`src/rtl/cpu_types_pkg.sv`:
```
// Shared CPU types: machine word plus the RAM handshake and memory
// arbiter state encodings used by mem_arbiter and its testbench.
package cpu_types_pkg;

  // Machine word used for addresses and data throughout the core.
  typedef logic [31:0] word_t;

  // Status reported by the RAM model on every cycle.
  typedef enum logic [1:0] {
    FREE   = 2'd0,
    BUSY   = 2'd1,
    ACCESS = 2'd2,
    ERROR  = 2'd3
  } ramstate_t;

  // Memory arbiter grant state: idle, serving icache, serving dcache.
  typedef enum logic [1:0] {
    IDLE  = 2'd0,
    ISERV = 2'd1,
    DSERV = 2'd2
  } arb_state_t;

  // Width of a counter that must hold values 0..max inclusive.
  function automatic int ctr_width(input int max);
    return (max < 1) ? 1 : $clog2(max + 1);
  endfunction

endpackage

```
`src/rtl/mem_arbiter_if.sv`:
```
// Bundle of the icache, dcache and RAM port signals seen by mem_arbiter.
// The slave modport is the arbiter's view; master is the environment
// (caches plus RAM model) driving it.
interface mem_arbiter_if;
  import cpu_types_pkg::*;

  // Instruction cache side
  logic      iREN;
  word_t     iaddr;
  logic      iwait;
  word_t     iload;

  // Data cache side
  logic      dREN;
  logic      dWEN;
  word_t     daddr;
  word_t     dstore;
  logic      dwait;
  word_t     dload;

  // RAM port
  logic      ramREN;
  logic      ramWEN;
  word_t     ramaddr;
  word_t     ramstore;
  word_t     ramload;
  ramstate_t ramstate;
  logic      ram_err;

  modport slave (
    input  iREN, iaddr, dREN, dWEN, daddr, dstore, ramload, ramstate,
    output iwait, iload, dwait, dload, ramREN, ramWEN, ramaddr, ramstore, ram_err
  );

  modport master (
    output iREN, iaddr, dREN, dWEN, daddr, dstore, ramload, ramstate,
    input  iwait, iload, dwait, dload, ramREN, ramWEN, ramaddr, ramstore, ram_err
  );

endinterface

```
`src/rtl/arb_starve_ctr.sv`:
```
// Starvation counter for mem_arbiter's fair mode (ARB_FAIR_EN).
// Counts data grants made while an instruction request was waiting,
// saturating at STARVE_MAX; o_force_i tells the arbiter that the next
// idle decision with an instruction request pending must go to the icache.
module arb_starve_ctr
  import cpu_types_pkg::*;
#(
  parameter int STARVE_MAX = 4
) (
  input  logic clk,
  input  logic rst,
  input  logic i_d_grant_starving,  // data grant while iREN was high
  input  logic i_i_grant,           // any instruction grant
  output logic o_force_i
);

  localparam int                CW    = ctr_width(STARVE_MAX);
  localparam logic [CW-1:0]     W_MAX = CW'(STARVE_MAX);

  logic [CW-1:0] r_count;

  // Saturating count of consecutive data grants that bypassed the icache.
  always_ff @(posedge clk or posedge rst) begin
    if (rst) begin
      r_count <= '0;
    end else if (i_i_grant) begin
      r_count <= '0;
    end else if (i_d_grant_starving && (r_count != W_MAX)) begin
      r_count <= r_count + 1'b1;
    end
  end

  assign o_force_i = (r_count == W_MAX);

endmodule

```
`src/rtl/mem_arbiter.sv`:
```
// Single-port RAM arbiter between the icache and dcache request streams.
// Grants one requester at a time, latches its address/store data/op, runs
// the RAM FREE/BUSY/ACCESS/ERROR handshake and returns one completion
// cycle (wait low, load valid) to the granted side.
// Build option: define ARB_FAIR_EN to bound icache starvation to
// STARVE_MAX consecutive data grants; otherwise data has strict priority.
module mem_arbiter
  import cpu_types_pkg::*;
#(
  parameter int STARVE_MAX = 4
) (
  input  logic          CLK,
  input  logic          RST,
  mem_arbiter_if.slave  bus
);

  arb_state_t r_state;
  logic       r_ram_ren;
  logic       r_ram_wen;
  word_t      r_addr;
  word_t      r_store;
  logic       r_ram_err;

  logic       w_d_req;
  logic       w_force_i;
  logic       w_grant_d;
  logic       w_grant_i;
  logic       w_access;
  logic       w_error;
  logic       w_i_done;
  logic       w_d_done;

  // A starvation limit of zero would lock the dcache out entirely.
  if (STARVE_MAX < 1) begin : g_bad_starve_max
    $error("mem_arbiter: STARVE_MAX must be at least 1");
  end

  assign w_d_req  = bus.dREN | bus.dWEN;
  assign w_access = (bus.ramstate == ACCESS);
  assign w_error  = (bus.ramstate == ERROR);

`ifdef ARB_FAIR_EN
  // Fair mode: a pending instruction request overrides data once the
  // data side has won STARVE_MAX times in a row against it.
  arb_starve_ctr #(
    .STARVE_MAX (STARVE_MAX)
  ) u_starve_ctr (
    .clk                (CLK),
    .rst                (RST),
    .i_d_grant_starving (w_grant_d & bus.iREN),
    .i_i_grant          (w_grant_i),
    .o_force_i          (w_force_i)
  );
`else
  // Strict data priority: the icache is never forced ahead.
  assign w_force_i = 1'b0;
`endif

  // Idle-time grant decision; write-vs-read is settled later by dWEN.
  assign w_grant_d = (r_state == IDLE) && w_d_req && !(w_force_i && bus.iREN);
  assign w_grant_i = (r_state == IDLE) && bus.iREN && !w_grant_d;

  // Grant FSM with registered RAM-side outputs. Completion is taken from
  // the live ACCESS status, and an abort is taken when the granted side
  // drops its request; both return to IDLE so every back-to-back access
  // sees one idle cycle with the RAM enables low.
  // NOTE: every register here uses <= so all of them update from the same
  // pre-edge values; a blocking = would let later lines see new values.
  always_ff @(posedge CLK or posedge RST) begin
    if (RST) begin
      r_state   <= IDLE;
      r_ram_ren <= 1'b0;
      r_ram_wen <= 1'b0;
      r_addr    <= '0;
      r_store   <= '0;
      r_ram_err <= 1'b0;
    end else begin
      case (r_state)
        IDLE: begin
          if (w_grant_d) begin
            r_state   <= DSERV;
            r_addr    <= bus.daddr;
            r_store   <= bus.dstore;
            r_ram_wen <= bus.dWEN;
            r_ram_ren <= ~bus.dWEN;
          end else if (w_grant_i) begin
            r_state   <= ISERV;
            r_addr    <= bus.iaddr;
            r_store   <= bus.dstore;
            r_ram_wen <= 1'b0;
            r_ram_ren <= 1'b1;
          end
        end
        ISERV: begin
          if (w_access || !bus.iREN) begin
            r_state   <= IDLE;
            r_ram_ren <= 1'b0;
            r_ram_wen <= 1'b0;
          end
        end
        DSERV: begin
          if (w_access || !w_d_req) begin
            r_state   <= IDLE;
            r_ram_ren <= 1'b0;
            r_ram_wen <= 1'b0;
          end
        end
        default: begin
          r_state   <= IDLE;
          r_ram_ren <= 1'b0;
          r_ram_wen <= 1'b0;
        end
      endcase

      // Sticky error flag: any ERROR seen while an access is outstanding.
      if ((r_state != IDLE) && w_error) begin
        r_ram_err <= 1'b1;
      end
    end
  end

  // Completion is combinational on ACCESS so the wait drops in the very
  // cycle the RAM delivers; the other requester never sees a pulse.
  assign w_i_done = (r_state == ISERV) && w_access;
  assign w_d_done = (r_state == DSERV) && w_access;

  assign bus.iwait    = ~w_i_done;
  assign bus.dwait    = ~w_d_done;
  assign bus.iload    = w_i_done ? bus.ramload : '0;
  assign bus.dload    = w_d_done ? bus.ramload : '0;

  assign bus.ramREN   = r_ram_ren;
  assign bus.ramWEN   = r_ram_wen;
  assign bus.ramaddr  = r_addr;
  assign bus.ramstore = r_store;
  assign bus.ram_err  = r_ram_err;

endmodule

```
`src/flat_wrapper.sv`:
```
// flat-port wrapper written by rule: the top's interface ports become plain ports
module mem_arbiter_flat import cpu_types_pkg::*;
#(
  parameter int STARVE_MAX = 4
)
  (CLK, RST, bus_iREN, bus_iaddr, bus_dREN, bus_dWEN, bus_daddr, bus_dstore, bus_ramload, bus_ramstate, bus_iwait, bus_iload, bus_dwait, bus_dload, bus_ramREN, bus_ramWEN, bus_ramaddr, bus_ramstore, bus_ram_err);
  mem_arbiter_if bus_i ();
  input  logic CLK;
  input  logic RST;
  input wire logic [$bits(bus_i.iREN)-1:0] bus_iREN;
  input wire logic [$bits(bus_i.iaddr)-1:0] bus_iaddr;
  input wire logic [$bits(bus_i.dREN)-1:0] bus_dREN;
  input wire logic [$bits(bus_i.dWEN)-1:0] bus_dWEN;
  input wire logic [$bits(bus_i.daddr)-1:0] bus_daddr;
  input wire logic [$bits(bus_i.dstore)-1:0] bus_dstore;
  input wire logic [$bits(bus_i.ramload)-1:0] bus_ramload;
  input wire logic [$bits(bus_i.ramstate)-1:0] bus_ramstate;
  output wire logic [$bits(bus_i.iwait)-1:0] bus_iwait;
  output wire logic [$bits(bus_i.iload)-1:0] bus_iload;
  output wire logic [$bits(bus_i.dwait)-1:0] bus_dwait;
  output wire logic [$bits(bus_i.dload)-1:0] bus_dload;
  output wire logic [$bits(bus_i.ramREN)-1:0] bus_ramREN;
  output wire logic [$bits(bus_i.ramWEN)-1:0] bus_ramWEN;
  output wire logic [$bits(bus_i.ramaddr)-1:0] bus_ramaddr;
  output wire logic [$bits(bus_i.ramstore)-1:0] bus_ramstore;
  output wire logic [$bits(bus_i.ram_err)-1:0] bus_ram_err;
  assign bus_i.iREN = bus_iREN;
  assign bus_i.iaddr = bus_iaddr;
  assign bus_i.dREN = bus_dREN;
  assign bus_i.dWEN = bus_dWEN;
  assign bus_i.daddr = bus_daddr;
  assign bus_i.dstore = bus_dstore;
  assign bus_i.ramload = bus_ramload;
  assign bus_i.ramstate = bus_ramstate;
  assign bus_iwait = bus_i.iwait;
  assign bus_iload = bus_i.iload;
  assign bus_dwait = bus_i.dwait;
  assign bus_dload = bus_i.dload;
  assign bus_ramREN = bus_i.ramREN;
  assign bus_ramWEN = bus_i.ramWEN;
  assign bus_ramaddr = bus_i.ramaddr;
  assign bus_ramstore = bus_i.ramstore;
  assign bus_ram_err = bus_i.ram_err;
  mem_arbiter #(.STARVE_MAX(STARVE_MAX)) u_core (.CLK(CLK), .RST(RST), .bus(bus_i));
endmodule
```
`config.mk`:
```
export PLATFORM = asap7
export DESIGN_NAME = mem_arbiter_flat
export DESIGN_NICKNAME = d
export VERILOG_FILES = /design/src/rtl/cpu_types_pkg.sv /design/src/rtl/mem_arbiter_if.sv /design/src/rtl/arb_starve_ctr.sv /design/src/rtl/mem_arbiter.sv /design/src/flat_wrapper.sv
export SDC_FILE = /design/constraint.sdc
export NUM_CORES = 1
export LEC_CHECK = 0
export ABC_CLOCK_PERIOD_IN_PS = 630
export BUFFER_PORTS_ARGS = -buffer_cell BUFx2_ASAP7_75t_R
export CORE_MARGIN = 2
export CORE_UTILIZATION = 48
export CORNER = TC
export CTS_CLUSTER_DIAMETER = 15
export DETAILED_ROUTE_END_ITERATION = 8
export PLACE_DENSITY = 0.92
export SLEW_MARGIN = 20
export SYNTH_ARGS = -nofsm -noshare
export SYNTH_HDL_FRONTEND = slang
export SYNTH_HIERARCHICAL = 1
export SYNTH_MINIMUM_KEEP_SIZE = 0
export SYNTH_SLANG_ARGS = --single-unit
```
`constraint.sdc`:
```
# times in ps, capacitances in fF
create_clock -name CLK -period 630 [get_ports CLK]
set_input_delay 126 -clock CLK [delete_from_list [all_inputs] [get_ports CLK]]
set_output_delay 126 -clock CLK [all_outputs]
set_load 3 [all_outputs]
```
`asap7_excerpts/config.mk`:
```
# Some lines of asap7/config.mk
# A value set with ?= is a default, which the design's own settings replace.
export DONT_USE_CELLS          = *x1p*_ASAP7* *xp*_ASAP7*
export DONT_USE_CELLS          += SDF* ICG*
export PLACE_DENSITY ?= 0.60
export MIN_ROUTING_LAYER       ?= M2
export MIN_CLK_ROUTING_LAYER   ?= M4
export MAX_ROUTING_LAYER       ?= M7
```
`asap7_excerpts/tech.lef`:
```
# Some lines of asap7/lef/asap7_tech_1x_201209.lef
LAYER M2
  TYPE ROUTING ;
  DIRECTION HORIZONTAL ;
  WIDTH 0.018 ;
  PITCH 0.045 0.036 ;
END M2
LAYER M3
  TYPE ROUTING ;
  DIRECTION VERTICAL ;
  PITCH 0.036 ;
  WIDTH 0.018 ;
END M3
LAYER M4
  TYPE ROUTING ;
  DIRECTION HORIZONTAL ;
  PITCH 0.048 ;
  WIDTH 0.024 ;
END M4
LAYER M5
  TYPE ROUTING ;
  DIRECTION VERTICAL ;
  PITCH 0.048 ;
  WIDTH 0.024 ;
END M5
LAYER M6
  TYPE ROUTING ;
  DIRECTION HORIZONTAL ;
  PITCH 0.064 ;
  WIDTH 0.032 ;
END M6
LAYER M7
  TYPE ROUTING ;
  DIRECTION VERTICAL ;
  PITCH 0.064 ;
  WIDTH 0.032 ;
  TYPE ROUTING ;
  DIRECTION VERTICAL ;
END M7
# Some lines of asap7/lef/asap7sc7p5t_28_R_1x_220121a.lef
SITE asap7sc7p5t
  CLASS CORE ;
  SIZE 0.054 BY 0.270 ;
END asap7sc7p5t
```
`asap7_excerpts/setRC.tcl`:
```
# Some lines of asap7/setRC.tcl
# Resistance in kohm and capacitance in fF, per um of wire. Final timing uses extracted values instead.
set_layer_rc -layer M2 -resistance 4.62311E-02 -capacitance 1.84542E-01
set_layer_rc -layer M3 -resistance 3.63251E-02 -capacitance 1.53955E-01
set_layer_rc -layer M4 -resistance 2.03083E-02 -capacitance 1.89434E-01
set_layer_rc -layer M5 -resistance 1.93005E-02 -capacitance 1.71593E-01
set_layer_rc -layer M6 -resistance 1.18619E-02 -capacitance 1.76146E-01
set_layer_rc -layer M7 -resistance 1.25311E-02 -capacitance 1.47030E-01
set_wire_rc -signal -resistance 3.23151E-02 -capacitance 1.73323E-01
set_wire_rc -clock -resistance 5.13971E-02 -capacitance 1.44549E-01
```
`asap7_excerpts/cells.lib`:
```
/* Excerpt of the cell library that the flow read, with its values unchanged. Cells: for some kinds
   of gate, the type with the most instances after synthesis of run 1. It also covers part of the
   worst setup path after layout of run 1. Delay tables are given for some arcs of that path. Units
   and nominal conditions, the same in each file, are given once. Everything else is left out. */
/* asap7/lib/NLDM/asap7sc7p5t_INVBUF_RVT_TT_nldm_220122.lib.gz */
library (asap7sc7p5t_INVBUF_RVT_TT_nldm_211120) {
  delay_model : table_lookup;
  capacitive_load_unit (1,ff);
  leakage_power_unit : "1pW";
  time_unit : "1ps";
  voltage_unit : "1V";
  nom_temperature : 25;
  nom_voltage : 0.7;
  operating_conditions (PVT_0P7V_25C) {
    process : 1;
    temperature : 25;
    voltage : 0.7;
  }
  lu_table_template (delay_template_7x7_x1) {
    variable_1 : input_net_transition;
    variable_2 : total_output_net_capacitance;
  }
  cell (BUFx2_ASAP7_75t_R) {
    area : 0.0729;
    pin (Y) {
      direction : output;
      function : "A";
      timing () {
        related_pin : "A";
        timing_sense : positive_unate;
        timing_type : combinational;
        cell_rise (delay_template_7x7_x1) {
          index_1 ("5, 10, 20, 40, 80, 160, 320");
          index_2 ("1.44, 2.88, 5.76, 11.52, 23.04, 46.08, 92.16");
          values ( \
            "17.1391, 20.4947, 26.5415, 38.1179, 60.9729, 106.576, 197.685", \
            "18.9382, 22.2233, 28.3809, 39.8884, 62.7182, 108.327, 199.436", \
            "22.2077, 25.515, 31.5351, 43.0399, 65.9169, 111.526, 202.637", \
            "27.6291, 31.04, 37.1229, 48.6769, 71.4952, 117.088, 208.215", \
            "34.9755, 38.488, 44.615, 56.2311, 79.1033, 124.755, 215.846", \
            "44.65, 48.4698, 54.6971, 66.3408, 89.2373, 135.164, 226.117", \
            "56.8816, 61.3067, 67.9985, 79.7046, 102.412, 148.057, 239.265" \
          );
        }
      }
    }
    pin (A) {
      direction : input;
      capacitance : 0.534279;
    }
  }
  cell (INVx1_ASAP7_75t_R) {
    area : 0.04374;
    leakage_power () {
      value : 51.1588;
    }
    pin (Y) {
      direction : output;
      function : "!A";
    }
    pin (A) {
      direction : input;
      capacitance : 0.619928;
    }
  }
}
/* asap7/lib/NLDM/asap7sc7p5t_SEQ_RVT_TT_nldm_220123.lib */
library (asap7sc7p5t_SEQ_RVT_TT_nldm_220123) {
  lu_table_template (delay_template_7x7) {
    variable_1 : input_net_transition;
    variable_2 : total_output_net_capacitance;
  }
  cell (DFFASRHQNx1_ASAP7_75t_R) {
    area : 0.37908;
    leakage_power () {
      value : 288.555;
    }
    pin (QN) {
      direction : output;
      function : "IQN";
      timing () {
        related_pin : "CLK";
        timing_sense : non_unate;
        timing_type : rising_edge;
        cell_fall (delay_template_7x7) {
          index_1 ("5, 10, 20, 40, 80, 160, 320");
          index_2 ("0.72, 1.44, 2.88, 5.76, 11.52, 23.04, 46.08");
          values ( \
            "52.3163, 58.133, 67.2161, 80.6453, 102.26, 141.037, 216.121", \
            "54.0278, 59.8579, 68.9454, 82.3745, 103.994, 142.767, 217.848", \
            "57.3852, 63.2169, 72.3062, 85.7377, 107.359, 146.133, 221.215", \
            "63.0432, 68.8819, 77.9739, 91.4094, 113.046, 151.79, 226.828", \
            "71.2421, 77.1001, 86.1947, 99.6339, 121.274, 160.028, 235.072", \
            "82.509, 88.3227, 97.4044, 110.844, 132.466, 171.227, 246.26", \
            "97.6352, 103.419, 112.47, 125.896, 147.549, 186.348, 261.403" \
          );
        }
      }
    }
    pin (CLK) {
      direction : input;
      capacitance : 0.462899;
    }
    pin (D) {
      direction : input;
      capacitance : 0.561679;
    }
    pin (RESETN) {
      direction : input;
      capacitance : 0.73979;
    }
    pin (SETN) {
      direction : input;
      capacitance : 1.07945;
    }
    ff (IQN,IQNN) {
      clear : "!SETN";
      clocked_on : "CLK";
      next_state : "!D";
      preset : "!RESETN";
    }
  }
}
/* asap7/lib/NLDM/asap7sc7p5t_SIMPLE_RVT_TT_nldm_211120.lib.gz */
library (asap7sc7p5t_SIMPLE_RVT_TT_nldm_211120) {
  lu_table_template (delay_template_7x7_x1) {
    variable_1 : input_net_transition;
    variable_2 : total_output_net_capacitance;
  }
  cell (AND2x2_ASAP7_75t_R) {
    area : 0.08748;
    leakage_power () {
      value : 149.786;
    }
    pin (Y) {
      direction : output;
      function : "(A * B)";
      timing () {
        related_pin : "B";
        timing_sense : positive_unate;
        timing_type : combinational;
        cell_rise (delay_template_7x7_x1) {
          index_1 ("5, 10, 20, 40, 80, 160, 320");
          index_2 ("1.44, 2.88, 5.76, 11.52, 23.04, 46.08, 92.16");
          values ( \
            "19.3874, 22.9997, 29.2926, 41.028, 63.9819, 109.645, 200.823", \
            "21.042, 24.6474, 30.9179, 42.684, 65.5665, 111.298, 202.421", \
            "24.0901, 27.6689, 33.958, 45.7099, 68.6626, 114.338, 205.529", \
            "29.1856, 32.8519, 39.2134, 50.9233, 73.883, 119.549, 210.757", \
            "35.9253, 39.6315, 46.0417, 57.8838, 80.9535, 126.654, 217.862", \
            "44.7857, 48.6958, 55.1477, 66.9493, 90.0904, 136.087, 227.247", \
            "55.5272, 59.9823, 66.7524, 78.5316, 101.355, 147.208, 238.648" \
          );
        }
      }
    }
    pin (A) {
      direction : input;
      capacitance : 0.483326;
    }
    pin (B) {
      direction : input;
      capacitance : 0.526322;
    }
  }
  cell (NAND2x1_ASAP7_75t_R) {
    area : 0.08748;
    leakage_power () {
      value : 91.2355;
    }
    pin (Y) {
      direction : output;
      function : "(!A) + (!B)";
    }
    pin (A) {
      direction : input;
      capacitance : 0.990183;
    }
    pin (B) {
      direction : input;
      capacitance : 0.990331;
    }
  }
}
```
# Cells and area after synthesis of run 1, for the excerpt's cell types
# synth_cell_usage
lib_cell	count	total_area_um2
INVx1	75	3.280
DFFASRHQNx1	69	26.157
AND2x2	64	5.599
NAND2x1	35	3.062
BUFx2	22	1.604
other types (16)	122	12.451
all cells	387	52.153

# Cell delays on the worst setup path of the routed design of run 1
# With extracted wires. A load is pins plus wire; the timer also models wire resistance, so a delay can differ from the table's value at that load.
# layout_launch
path_kind	flip-flop to output port
launch_clk_at_ps	63.0
# layout_path_arcs
lib_cell	pins	edge_in_out	input_wire_delay_ps	in_slew_ps	fanout	load_cap_fF	arc_delay_ps	t_out_ps
DFFASRHQNx1	CLK to QN	rise to fall	0.0	32.2	7	5.83	88.9	151.9
INVx1	A to Y	fall to rise	1.1	58.7	2	1.51	24.6	177.6
AND4x1	B to Y	rise to rise	0.1	28.3	33	20.64	110.7	288.5
AND2x2	B to Y	rise to rise	10.6	201.5	1	0.89	46.0	345.1
BUFx2	A to Y	rise to rise	0.1	15.1	1	3.25	24.5	369.7
# layout_capture
arrival_time_ps	370.1
required_time_ps	504.0
slack_ps	133.9

==> reports/results.txt, run 1 <==
largest net degree at the start of global routing: 73
Final Core Density: 72.0%
clk root buf: BUFx2
cts repair resizes: 0
Clk pin slew, worst setup/hold paths: 32 ps
Bufs and invs on worst path: 2
diode count: 0
synth warn: 33
CTS tree: built
crit-path cells: INVx1, AND4x1, AND2x2, BUFx2
GPL Wtd Cong: 0.578
Worst Setup Start Kind: flip-flop
hold buffer count at cts: 0
core box area: 106 µm²
critical path class: flip-flop to primary output
Arrival @ worst endpoint: 370 ps
Synth Register Bits: 69
Slowest Stage Delay on Critical Path: 111 ps
ys async rst share: 100%
post-route clock period utilization: 78.7%
fin crit period: 496 ps
Initial Util: 49.0%
row cnt: 38
DRT iter0 DRCs: 145
Max-slew headroom: 28.9%
crit-path max FO: 33
CTS Sinks: 69
die height: 14.4 µm
final-report max-slew violation count: 0
synth unique cells: 21
final wirelength: 1760 µm
share of layout cells above drive strength 1: 54.3%
first-pass GRT wire length: 2660 µm
total of max-cap violations: 0
Clock Path Buffers: 2
RSZ-0062 raised after global routing: false
final setup fails: 0
slowest library cell on the worst path: AND4x1
Final Hold Vio Count: 0
Vias: 4870
highest clock rate: 2020 MHz
Vias/cell: 6.16
IO Pins: 268
Crit. End Element: primary output
GRT overflow: 0
delay-heaviest family, CP: simple AND/OR/NAND/NOR gates
Leak: 0.0586 µW
wl on M2: 534 µm
PD cells: 5250 nW/µm²
Layout area overhead: 46.9%
drt wl/cell: 2.22 µm
insertion delay to the later sink of the worst-skew pair: 63 ps
DRT antenna net count: 0
First-pass DRT Iterations: 4
Die Width: 14.4 µm
uppermost layer routed: M5
remaining routing DRC violations: 0
H-tree depth: 3
worst clock skew: 4.41 ps
post-CTS setup buffer count: 0
ys flop type: DFFASRHQNx1
synthesized area: 52.2 µm²
Worst Path Required: 504 ps
run status: finished clean
die footprint: 208 µm²
Final #Nets: 845
vias in the first global route: 4715
mean post-synth cell area: 0.135 µm²
# port buffers: 267
GRT Util Overall: 10.0%
DP HPWL: 1480 µm
Tightest Hold Check Type: flip-flop to flip-flop
M3 wire length: 739 µm
M4 routed WL: 310 µm
worst vdd ir: 1790 µV
Setup TNS: 0 ps
Worst Tran Pin Value: 228 ps
Syn Inst Count: 387
register area share after synthesis: 50.2%
clock buffer count from CTS: 9
[per-stage QoR]
stage | setup WS (ps) | cell area, µm² | cells | hold WS [ps] | total power, µW
after floorplan | 249 | 55.1 | 455 | 53.7 | 267
after global placement | 154 | 75.1 | 775 | 55.7 | 321
after detailed placement | 147 | 75.1 | 775 | 56.3 | 324
after CTS | 137 | 76.6 | 791 | 54.7 | 403
after global routing | 118 | 76.6 | 791 | 57.3 | 415
final | 134 | 76.6 | 791 | 54.5 | 402
[synth_stat cells, types with 3 or more instances]
cell type | n | share of area, %
AO21x1 | 34 | 5.7
INVx1 | 75 | 6.3
AND2x2 | 64 | 11
AO32x1 | 31 | 6.9
BUFx3 | 3 | 0.50
DFFASRHQNx1 | 69 | 50
OAI21x1 | 3 | 0.67
AND3x1 | 4 | 0.67
NAND2x1 | 35 | 5.9
OA21x2 | 33 | 6.5
BUFx2 | 22 | 3.1
[final timing paths]
check	end	startpoint	slack, ps	depth (start not counted)
min	u_core/bus.ram_err	u_core/bus.ram_err	54	1
min reg2reg	u_core/bus.ram_err	u_core/bus.ram_err	54	1
max in group asynchronous	u_core/bus.ramaddr[23]	RST	406	3
max reg2reg	u_core/bus.ramaddr[16]	u_core/r_state[0]	267	5
max	bus_iload[14]	u_core/r_state[0]	134	4
min in group asynchronous	u_core/bus.ramstore[23]	RST	96	2
[area by class of cell]
class | count | area (µm²)
clock buffers | 14 | 1.36
clock inverters | 2 | 0.175
fillers | 547 | 29.8
inverters | 75 | 3.30
multi-input cells | 216 | 20.7
flip-flops and latches | 69 | 26.2
well taps | 76 | 2.22
tie cells | 69 | 3.02
repair buffers | 270 | 19.7
[layer usage]
metal  vias up  track usage, %
M1        1822               -
M2        2397            18.1
M3         509            18.1
M4         142            7.92
M5           0            5.93
M6           0               0
M7           -               0
[sequential cells by signal, indices dropped and copies added, names as in the netlist]
signal,flops
u_core/bus.ramstore,32
u_core/bus.ramREN,1
u_core/bus.ram_err,1
u_core/bus.ramaddr,32
u_core/bus.ramWEN,1
u_core/r_state,2
[kinds of logic (layout without fill, tap and decap cells)]
group / after synthesis / count (layout) / synth area share [%]
simple gates: 111 / 111 / 18.8
compound gates: 105 / 105 / 20.8
buf+inv: 101 / 361 / 10.1
flops: 69 / 69 / 50.2
other cells: 1 / 69 / 0.0839
[layout by cell type, fill, tap and decap left out, types with 2 or more instances in the layout]
| cell | n |
|---|---|
| OAI21x1 | 3 |
| BUFx3 | 3 |
| BUFx8 | 2 |
| OA21x2 | 33 |
| AND3x1 | 4 |
| AND2x2 | 64 |
| AND4x1 | 2 |
| AO32x1 | 31 |
| BUFx2 | 278 |
| DFFASRHQNx1 | 69 |
| INVx1 | 74 |
| OR2x2 | 2 |
| AO221x1 | 2 |
| OR3x1 | 2 |
| NAND2x1 | 35 |
| INVx4 | 2 |
| AO21x1 | 34 |
| TIEHIx1 | 69 |
[power breakdown]
| part | internal (µW) | leakage, µW | total [µW] | switching [µW] |
|---|---|---|---|---|
| Combinational | 74.8 | 0.0445 | 160 | 85.5 |
| Sequential | 146 | 0.0124 | 160 | 14.2 |
| Clock | 36.0 | 0.00174 | 81.7 | 45.7 |
Note: power is estimated with default switching activity, not from simulation.
==> run 2: changes to the inputs <==
Settings changed: ABC_CLOCK_PERIOD_IN_PS 630 to 415, CORE_UTILIZATION 48 to 40, PLACE_DENSITY 0.92 to 0.82.
Clock period 630 ps to 415 ps, I/O delays scaled along.
==> reports/results.txt, run 2 (same netlist as run 1, synthesis figures left out) <==
DP HPWL: 1450 µm (-2.2%)
Placement Cell Area: 75.8 µm² (+0.93%)
final setup fails: 0 (unchanged)
Worst Setup Start Kind: flip-flop
worst vdd ir: 2860 µV (+60%)
DRT antenna net count: 0 (unchanged)
drt wl/cell: 2.15 µm (-3.2%)
Die Width: 15.4 µm (+6.9%)
post-route clock period utilization: 93.7%
post-CTS setup buffer count: 0 (unchanged)
commonest non-fill, non-tap cell in the layout: BUFx2
critical path class: flip-flop to primary output
# port buffers: 267 (unchanged)
Worst Path Required: 332 ps (-172 ps)
Tightest Hold Check Type: primary input to flip-flop
first-pass GRT wire length: 2580 µm (-3.1%)
GRT overflow: 0 (unchanged)
crit-path max FO: 33 (unchanged)
die height: 15.4 µm (+6.9%)
Arrival @ worst endpoint: 306 ps (-64 ps)
vias in the first global route: 4642 (-1.5%)
diode count: 0 (unchanged)
final-report max-slew violation count: 0 (unchanged)
Tot Pwr: 619 µW (+54%)
insertion delay to the later sink of the worst-skew pair: 62 ps (-2 ps)
worst hold slack: 38.6 ps (-15.9 ps)
setup ws final: 26.3 ps (-108 ps)
clk root buf: BUFx4
CTS Sinks: 69 (unchanged)
die footprint: 238 µm² (+14%)
Vias: 4756 (-2.3%)
Clock Path Buffers: 2 (unchanged)
Final Hold Vio Count: 0 (unchanged)
Max-slew headroom: 45.2% (+16 points)
Worst Tran Pin Value: 175 ps (-52.2 ps)
final wirelength: 1720 µm (-2.0%)
clock buffer count from CTS: 9 (unchanged)
GRT Util Overall: 8.50% (-1.5 points)
RSZ-0062 raised after global routing: false
run status: finished clean
fin crit period: 389 ps
GPL Wtd Cong: 0.581 (+0.54%)
Initial Util: 41.5% (-7.5 points)
post-route cell area: 77.4 µm² (+1.1%)
largest net degree at the start of global routing: 81 (+11%)
Crit. End Element: primary output
Setup TNS: 0 ps (unchanged)
First-pass DRT Iterations: 4 (unchanged)
IO Pins: 268 (unchanged)
remaining routing DRC violations: 0 (unchanged)
pre-CTS setup slack: 71.7 ps (-75.4 ps)
most frequent cells in the layout: BUFx2 (269), INVx1 (74), DFFASRHQNx1 (69), TIEHIx1 (69), AND2x2 (64)
DRT iter0 DRCs: 181 (+25%)
share of layout cells above drive strength 1: 54.5% (+0.25 points)
Final #Nets: 849 (+0.47%)
H-tree depth: 3 (unchanged)
CTS tree: built
total of max-cap violations: 0 (unchanged)
PD cells: 8000 nW/µm² (+53%)
highest clock rate: 2570 MHz
Vias/cell: 5.94 (-3.6%)
Clk pin slew, worst setup/hold paths: 22 ps (-10 ps)
core box area: 126 µm² (+18%)
hold buffer count at cts: 0 (unchanged)
cts repair resizes: 0 (unchanged)
worst clock skew: 3.60 ps (-0.805 ps)
row cnt: 41 (+7.9%)
Leak: 0.0598 µW (+2.1%)
Layout area overhead: 48.5%
==> run 2: path summary, 6_finish.rpt <==
path                               startpoint                       to  slack (ps)  depth (start not counted)
min in group asynchronous                 RST  u_core/bus.ramstore[18]          57                          2
max in group asynchronous                 RST   u_core/bus.ramaddr[16]         254                          3
hold reg to reg            u_core/bus.ram_err       u_core/bus.ram_err          55                          1
setup reg to reg            u_core/r_state[0]    u_core/bus.ramaddr[8]         104                          4
setup / recovery            u_core/r_state[0]             bus_iload[6]          26                          5
hold / removal                  bus_iaddr[25]   u_core/bus.ramaddr[25]          39                          2
==> run 2: cell type report <==
cell class	instances	area [µm²]
clock inverters	3	0.219
tie cells	69	3.02
inverters	75	3.30
multi-input cells	216	20.7
well taps	82	2.39
repair buffers	274	20.3
clock buffers	13	1.44
fillers	656	48.1
flip-flops and latches	69	26.2
==> run 2: layer usage <==
layer	vias to the layer above	wire, µm	GRT usage, %	part of all wire (%)
M2	2353	560	15.7	33
M3	453	670	14.1	39
M5	4	139	4.52	8.1
M7	-	0	0	0
M6	0	0	0	0
M4	116	349	8.37	20
M1	1830	-	-	-
==> run 2: power by group <==
group | leakage (µW) | internal, µW | total, µW | switching (µW)
Combinational | 0.0455 | 114 | 243 | 129
Clock | 0.00199 | 64.5 | 133 | 68.4
Sequential | 0.0124 | 222 | 243 | 21.2
Total | 0.0598 | 401 | 619 | 219
==> run 2: worst max-delay path, cell delays in order, from the launching register on <==
cell and delay, ps:
DFFASRHQNx1 85, INVx1 24, AND4x1 33, BUFx3 44, AND2x2 32, BUFx2 24
==> run 2: through the flow <==
stage / std cells / util (%)
3_5_place_dp: 785 / 60.4
5_1_grt: 801 / 61.7
4_1_cts: 801 / 61.7
3_3_place_gp: 785 / 60.4
2_1_floorplan: 455 / -
6_report: 801 / 61.7
==> run 3: changes to the inputs <==
Settings changed: ABC_AREA set to 1, ABC_CLOCK_PERIOD_IN_PS 415 to 430, CORE_UTILIZATION 40 to 47, PLACE_DENSITY 0.82 to 0.87.
Clock period 415 ps to 430 ps, I/O delays scaled along.
==> reports/results.txt, run 3 <==
origin of the worst min-delay path: bus_dstore[28]
post-route clock period utilization: 92.9%
worst clock skew: 3.16 ps (-0.442 ps)
register area share after synthesis: 42.1% (-8.0 points)
Initial Util: 49.2% (+7.7 points)
GRT overflow: 0 (unchanged)
synth unique cells: 19 (-9.5%)
Synth area leaders: DFFASRHQNx1 (42%), OAI21x1 (25%), NOR2x1 (14%)
Placement Cell Area: 85.9 µm² (+13%)
count leader, synth: OAI21x1
fillers: 662 (+0.91%)
total of max-cap violations: 0 (unchanged)
Clock Path Buffers: 2 (unchanged)
# port buffers: 267 (unchanged)
die height: 15.5 µm (+0.50%)
uppermost layer routed: M5
Worst Setup Start Kind: flip-flop
Die Width: 15.5 µm (+0.50%)
core box area: 126 µm² (+0.48%)
GRT Util Overall: 9.26% (+0.76 points)
H-tree depth: 3 (unchanged)
share of layout cells above drive strength 1: 36.9% (-18 points)
Reg2Reg Setup Slack: 142 ps (+38 ps)
Worst Tran Pin Value: 180 ps (+4.38 ps)
setup ws final: 30.4 ps (+4.10 ps)
Final Hold Vio Count: 0 (unchanged)
Synth Register Bits: 69 (unchanged)
M3 wire length: 760 µm (+13%)
Post-synth top cells: OAI21x1 (131), INVx1 (105), NOR2x1 (100)
IO Pins: 268 (unchanged)
most frequent cells in the layout: BUFx2 (267), OAI21x1 (131), INVx1 (104)
first-pass GRT wire length: 2850 µm (+11%)
fin crit period: 400 ps
synthesized area: 62.1 µm² (+19%)
DRT antenna net count: 0 (unchanged)
final-report max-slew violation count: 0 (unchanged)
die footprint: 240 µm² (+1.0%)
final setup fails: 0 (unchanged)
worst hold slack: 40.2 ps (+1.55 ps)
launch point of the worst reg-to-reg path: u_core/r_state[1]
run status: finished clean
final wirelength: 1850 µm (+7.7%)
Worst Path Required: 344 ps (+12 ps)
CTS tree: built
Crit. End Element: primary output
wl on M2: 620 µm (+11%)
Syn Inst Count: 487 (+26%)
Tightest Hold Check Type: primary input to flip-flop
ys flop type: DFFASRHQNx1
commonest non-fill, non-tap cell in the layout: BUFx2
clock buffer count from CTS: 9 (unchanged)
dominant cell type by area after synthesis: DFFASRHQNx1
WHS Endpoint: u_core/bus.ramstore[28]
DRT iter0 DRCs: 133 (-27%)
largest net degree at the start of global routing: 42 (-48%)
Synth top area share: 42.1% (-8.0 points)
worst vdd ir: 3980 µV (+39%)
ys async rst share: 100% (unchanged)
Vias/cell: 5.83 (-1.8%)
Vias: 5276 (+11%)
FF-to-FF End: u_core/bus.ramstore[21]
worst reg2reg path depth: 6 (+2)
remaining routing DRC violations: 0 (unchanged)
mean post-synth cell area: 0.128 µm² (-5.4%)
First-pass DRT Iterations: 3 (-1)
M4 routed WL: 307 µm (-12%)
Clk pin slew, worst setup/hold paths: 25 ps (+3 ps)
RSZ-0062 raised after global routing: false
crit-path max FO: 33 (unchanged)
CTS Sinks: 69 (unchanged)
Final #Nets: 953 (+12%)
PD cells: 13900 nW/µm² (+74%)
insertion delay to the later sink of the worst-skew pair: 62 ps (about the same)
post-route cell area: 88.0 µm² (+14%)
highest clock rate: 2500 MHz
synth warn: 33 (unchanged)
Arrival @ worst endpoint: 314 ps (+8 ps)
pre-CTS setup slack: 83.0 ps (+11.3 ps)
hold buffer count at cts: 0 (unchanged)
Min-Delay Path Depth: 3 (+1)
GPL Wtd Cong: 0.570 (-1.9%)
Leak: 0.0619 µW (+3.5%)
Setup TNS: 0 ps (unchanged)
vias in the first global route: 5255 (+13%)
diode count: 0 (unchanged)
critical path class: flip-flop to primary output
Max-slew headroom: 43.8% (-1.4 points)
row cnt: 41 (unchanged)
Layout area overhead: 41.7%
drt wl/cell: 2.05 µm (-4.7%)
DP HPWL: 1590 µm (+9.5%)
clk root buf: BUFx4
==> run 3: how the worst max path moves through the flow <==
stage                                  from       endpoint
after detailed placement  u_core/r_state[1]  bus_iload[20]
after global routing      u_core/r_state[0]   bus_dload[5]
after floorplan           u_core/r_state[0]  bus_dload[15]
final                     u_core/r_state[1]  bus_iload[20]
after CTS                 u_core/r_state[1]  bus_iload[20]
after global placement      bus_ramstate[1]   bus_iload[6]
==> run 3: worst max-delay path, stage by stage, from the launching register on <==
cell and delay (ps):
DFFASRHQNx1 74, INVx1 26, OR4x1 38, BUFx4 57, NOR2x1 20, BUFx2 28
==> run 3: layout make-up <==
class                           instances  area [µm²]  share of cell area (%)
Tie cell                               69        3.02                    3.43
Sequential cell                        69        26.2                    29.7
Inverter                              105        4.61                    5.24
Clock inverter                          5       0.496                   0.563
Timing Repair Buffer                  282        21.1                    24.0
Tap cell                               82        2.39                    2.72
Multi-Input combinational cell        282        28.9                    32.9
Clock buffer                           11        1.33                    1.51
==> run 3: power by group <==
| group | internal [µW] | switching [µW] | leakage, µW |
|---|---|---|---|
| combinational | 243 | 473 | 0.0478 |
| clock | 63.8 | 75.7 | 0.00230 |
| sequential | 319 | 51.8 | 0.0118 |
| total | 626 | 600 | 0.0619 |
==> run 3: cells by family (layout without fill, tap and decap cells) <==
group                  after synthesis  in the layout  synth area share [%]
DFF                                 69             69                  42.1
and+or+nand+nor                    148            148                  21.5
buffers and inverters              135            403                  11.2
other                                1             69                0.0704
AOI/OAI and AO/OA                  134            134                  25.1
==> run 3: timing repair <==
action / CTS / global route
setup buffers: 0 / 3
resized for setup: 0 / 1
setup endpoints to repair: 0 / 25
==> run 3: per-layer routing <==
layer,GRT usage (%),vias to the layer above
M1,-,2062
M5,5.40,0
M3,16.1,427
M6,0,0
M4,7.09,122
M7,0,-
M2,17.8,2665
==> run 3: stage by stage <==
step / power [µW] / util (%) / std cells
2_1_floorplan: 908 / - / 555
3_3_place_gp: 1080 / 68.1 / 886
3_5_place_dp: 1090 / 68.1 / 886
4_1_cts: 1230 / 69.6 / 902
5_1_grt: 1280 / 69.8 / 905
6_report: 1230 / 69.8 / 905
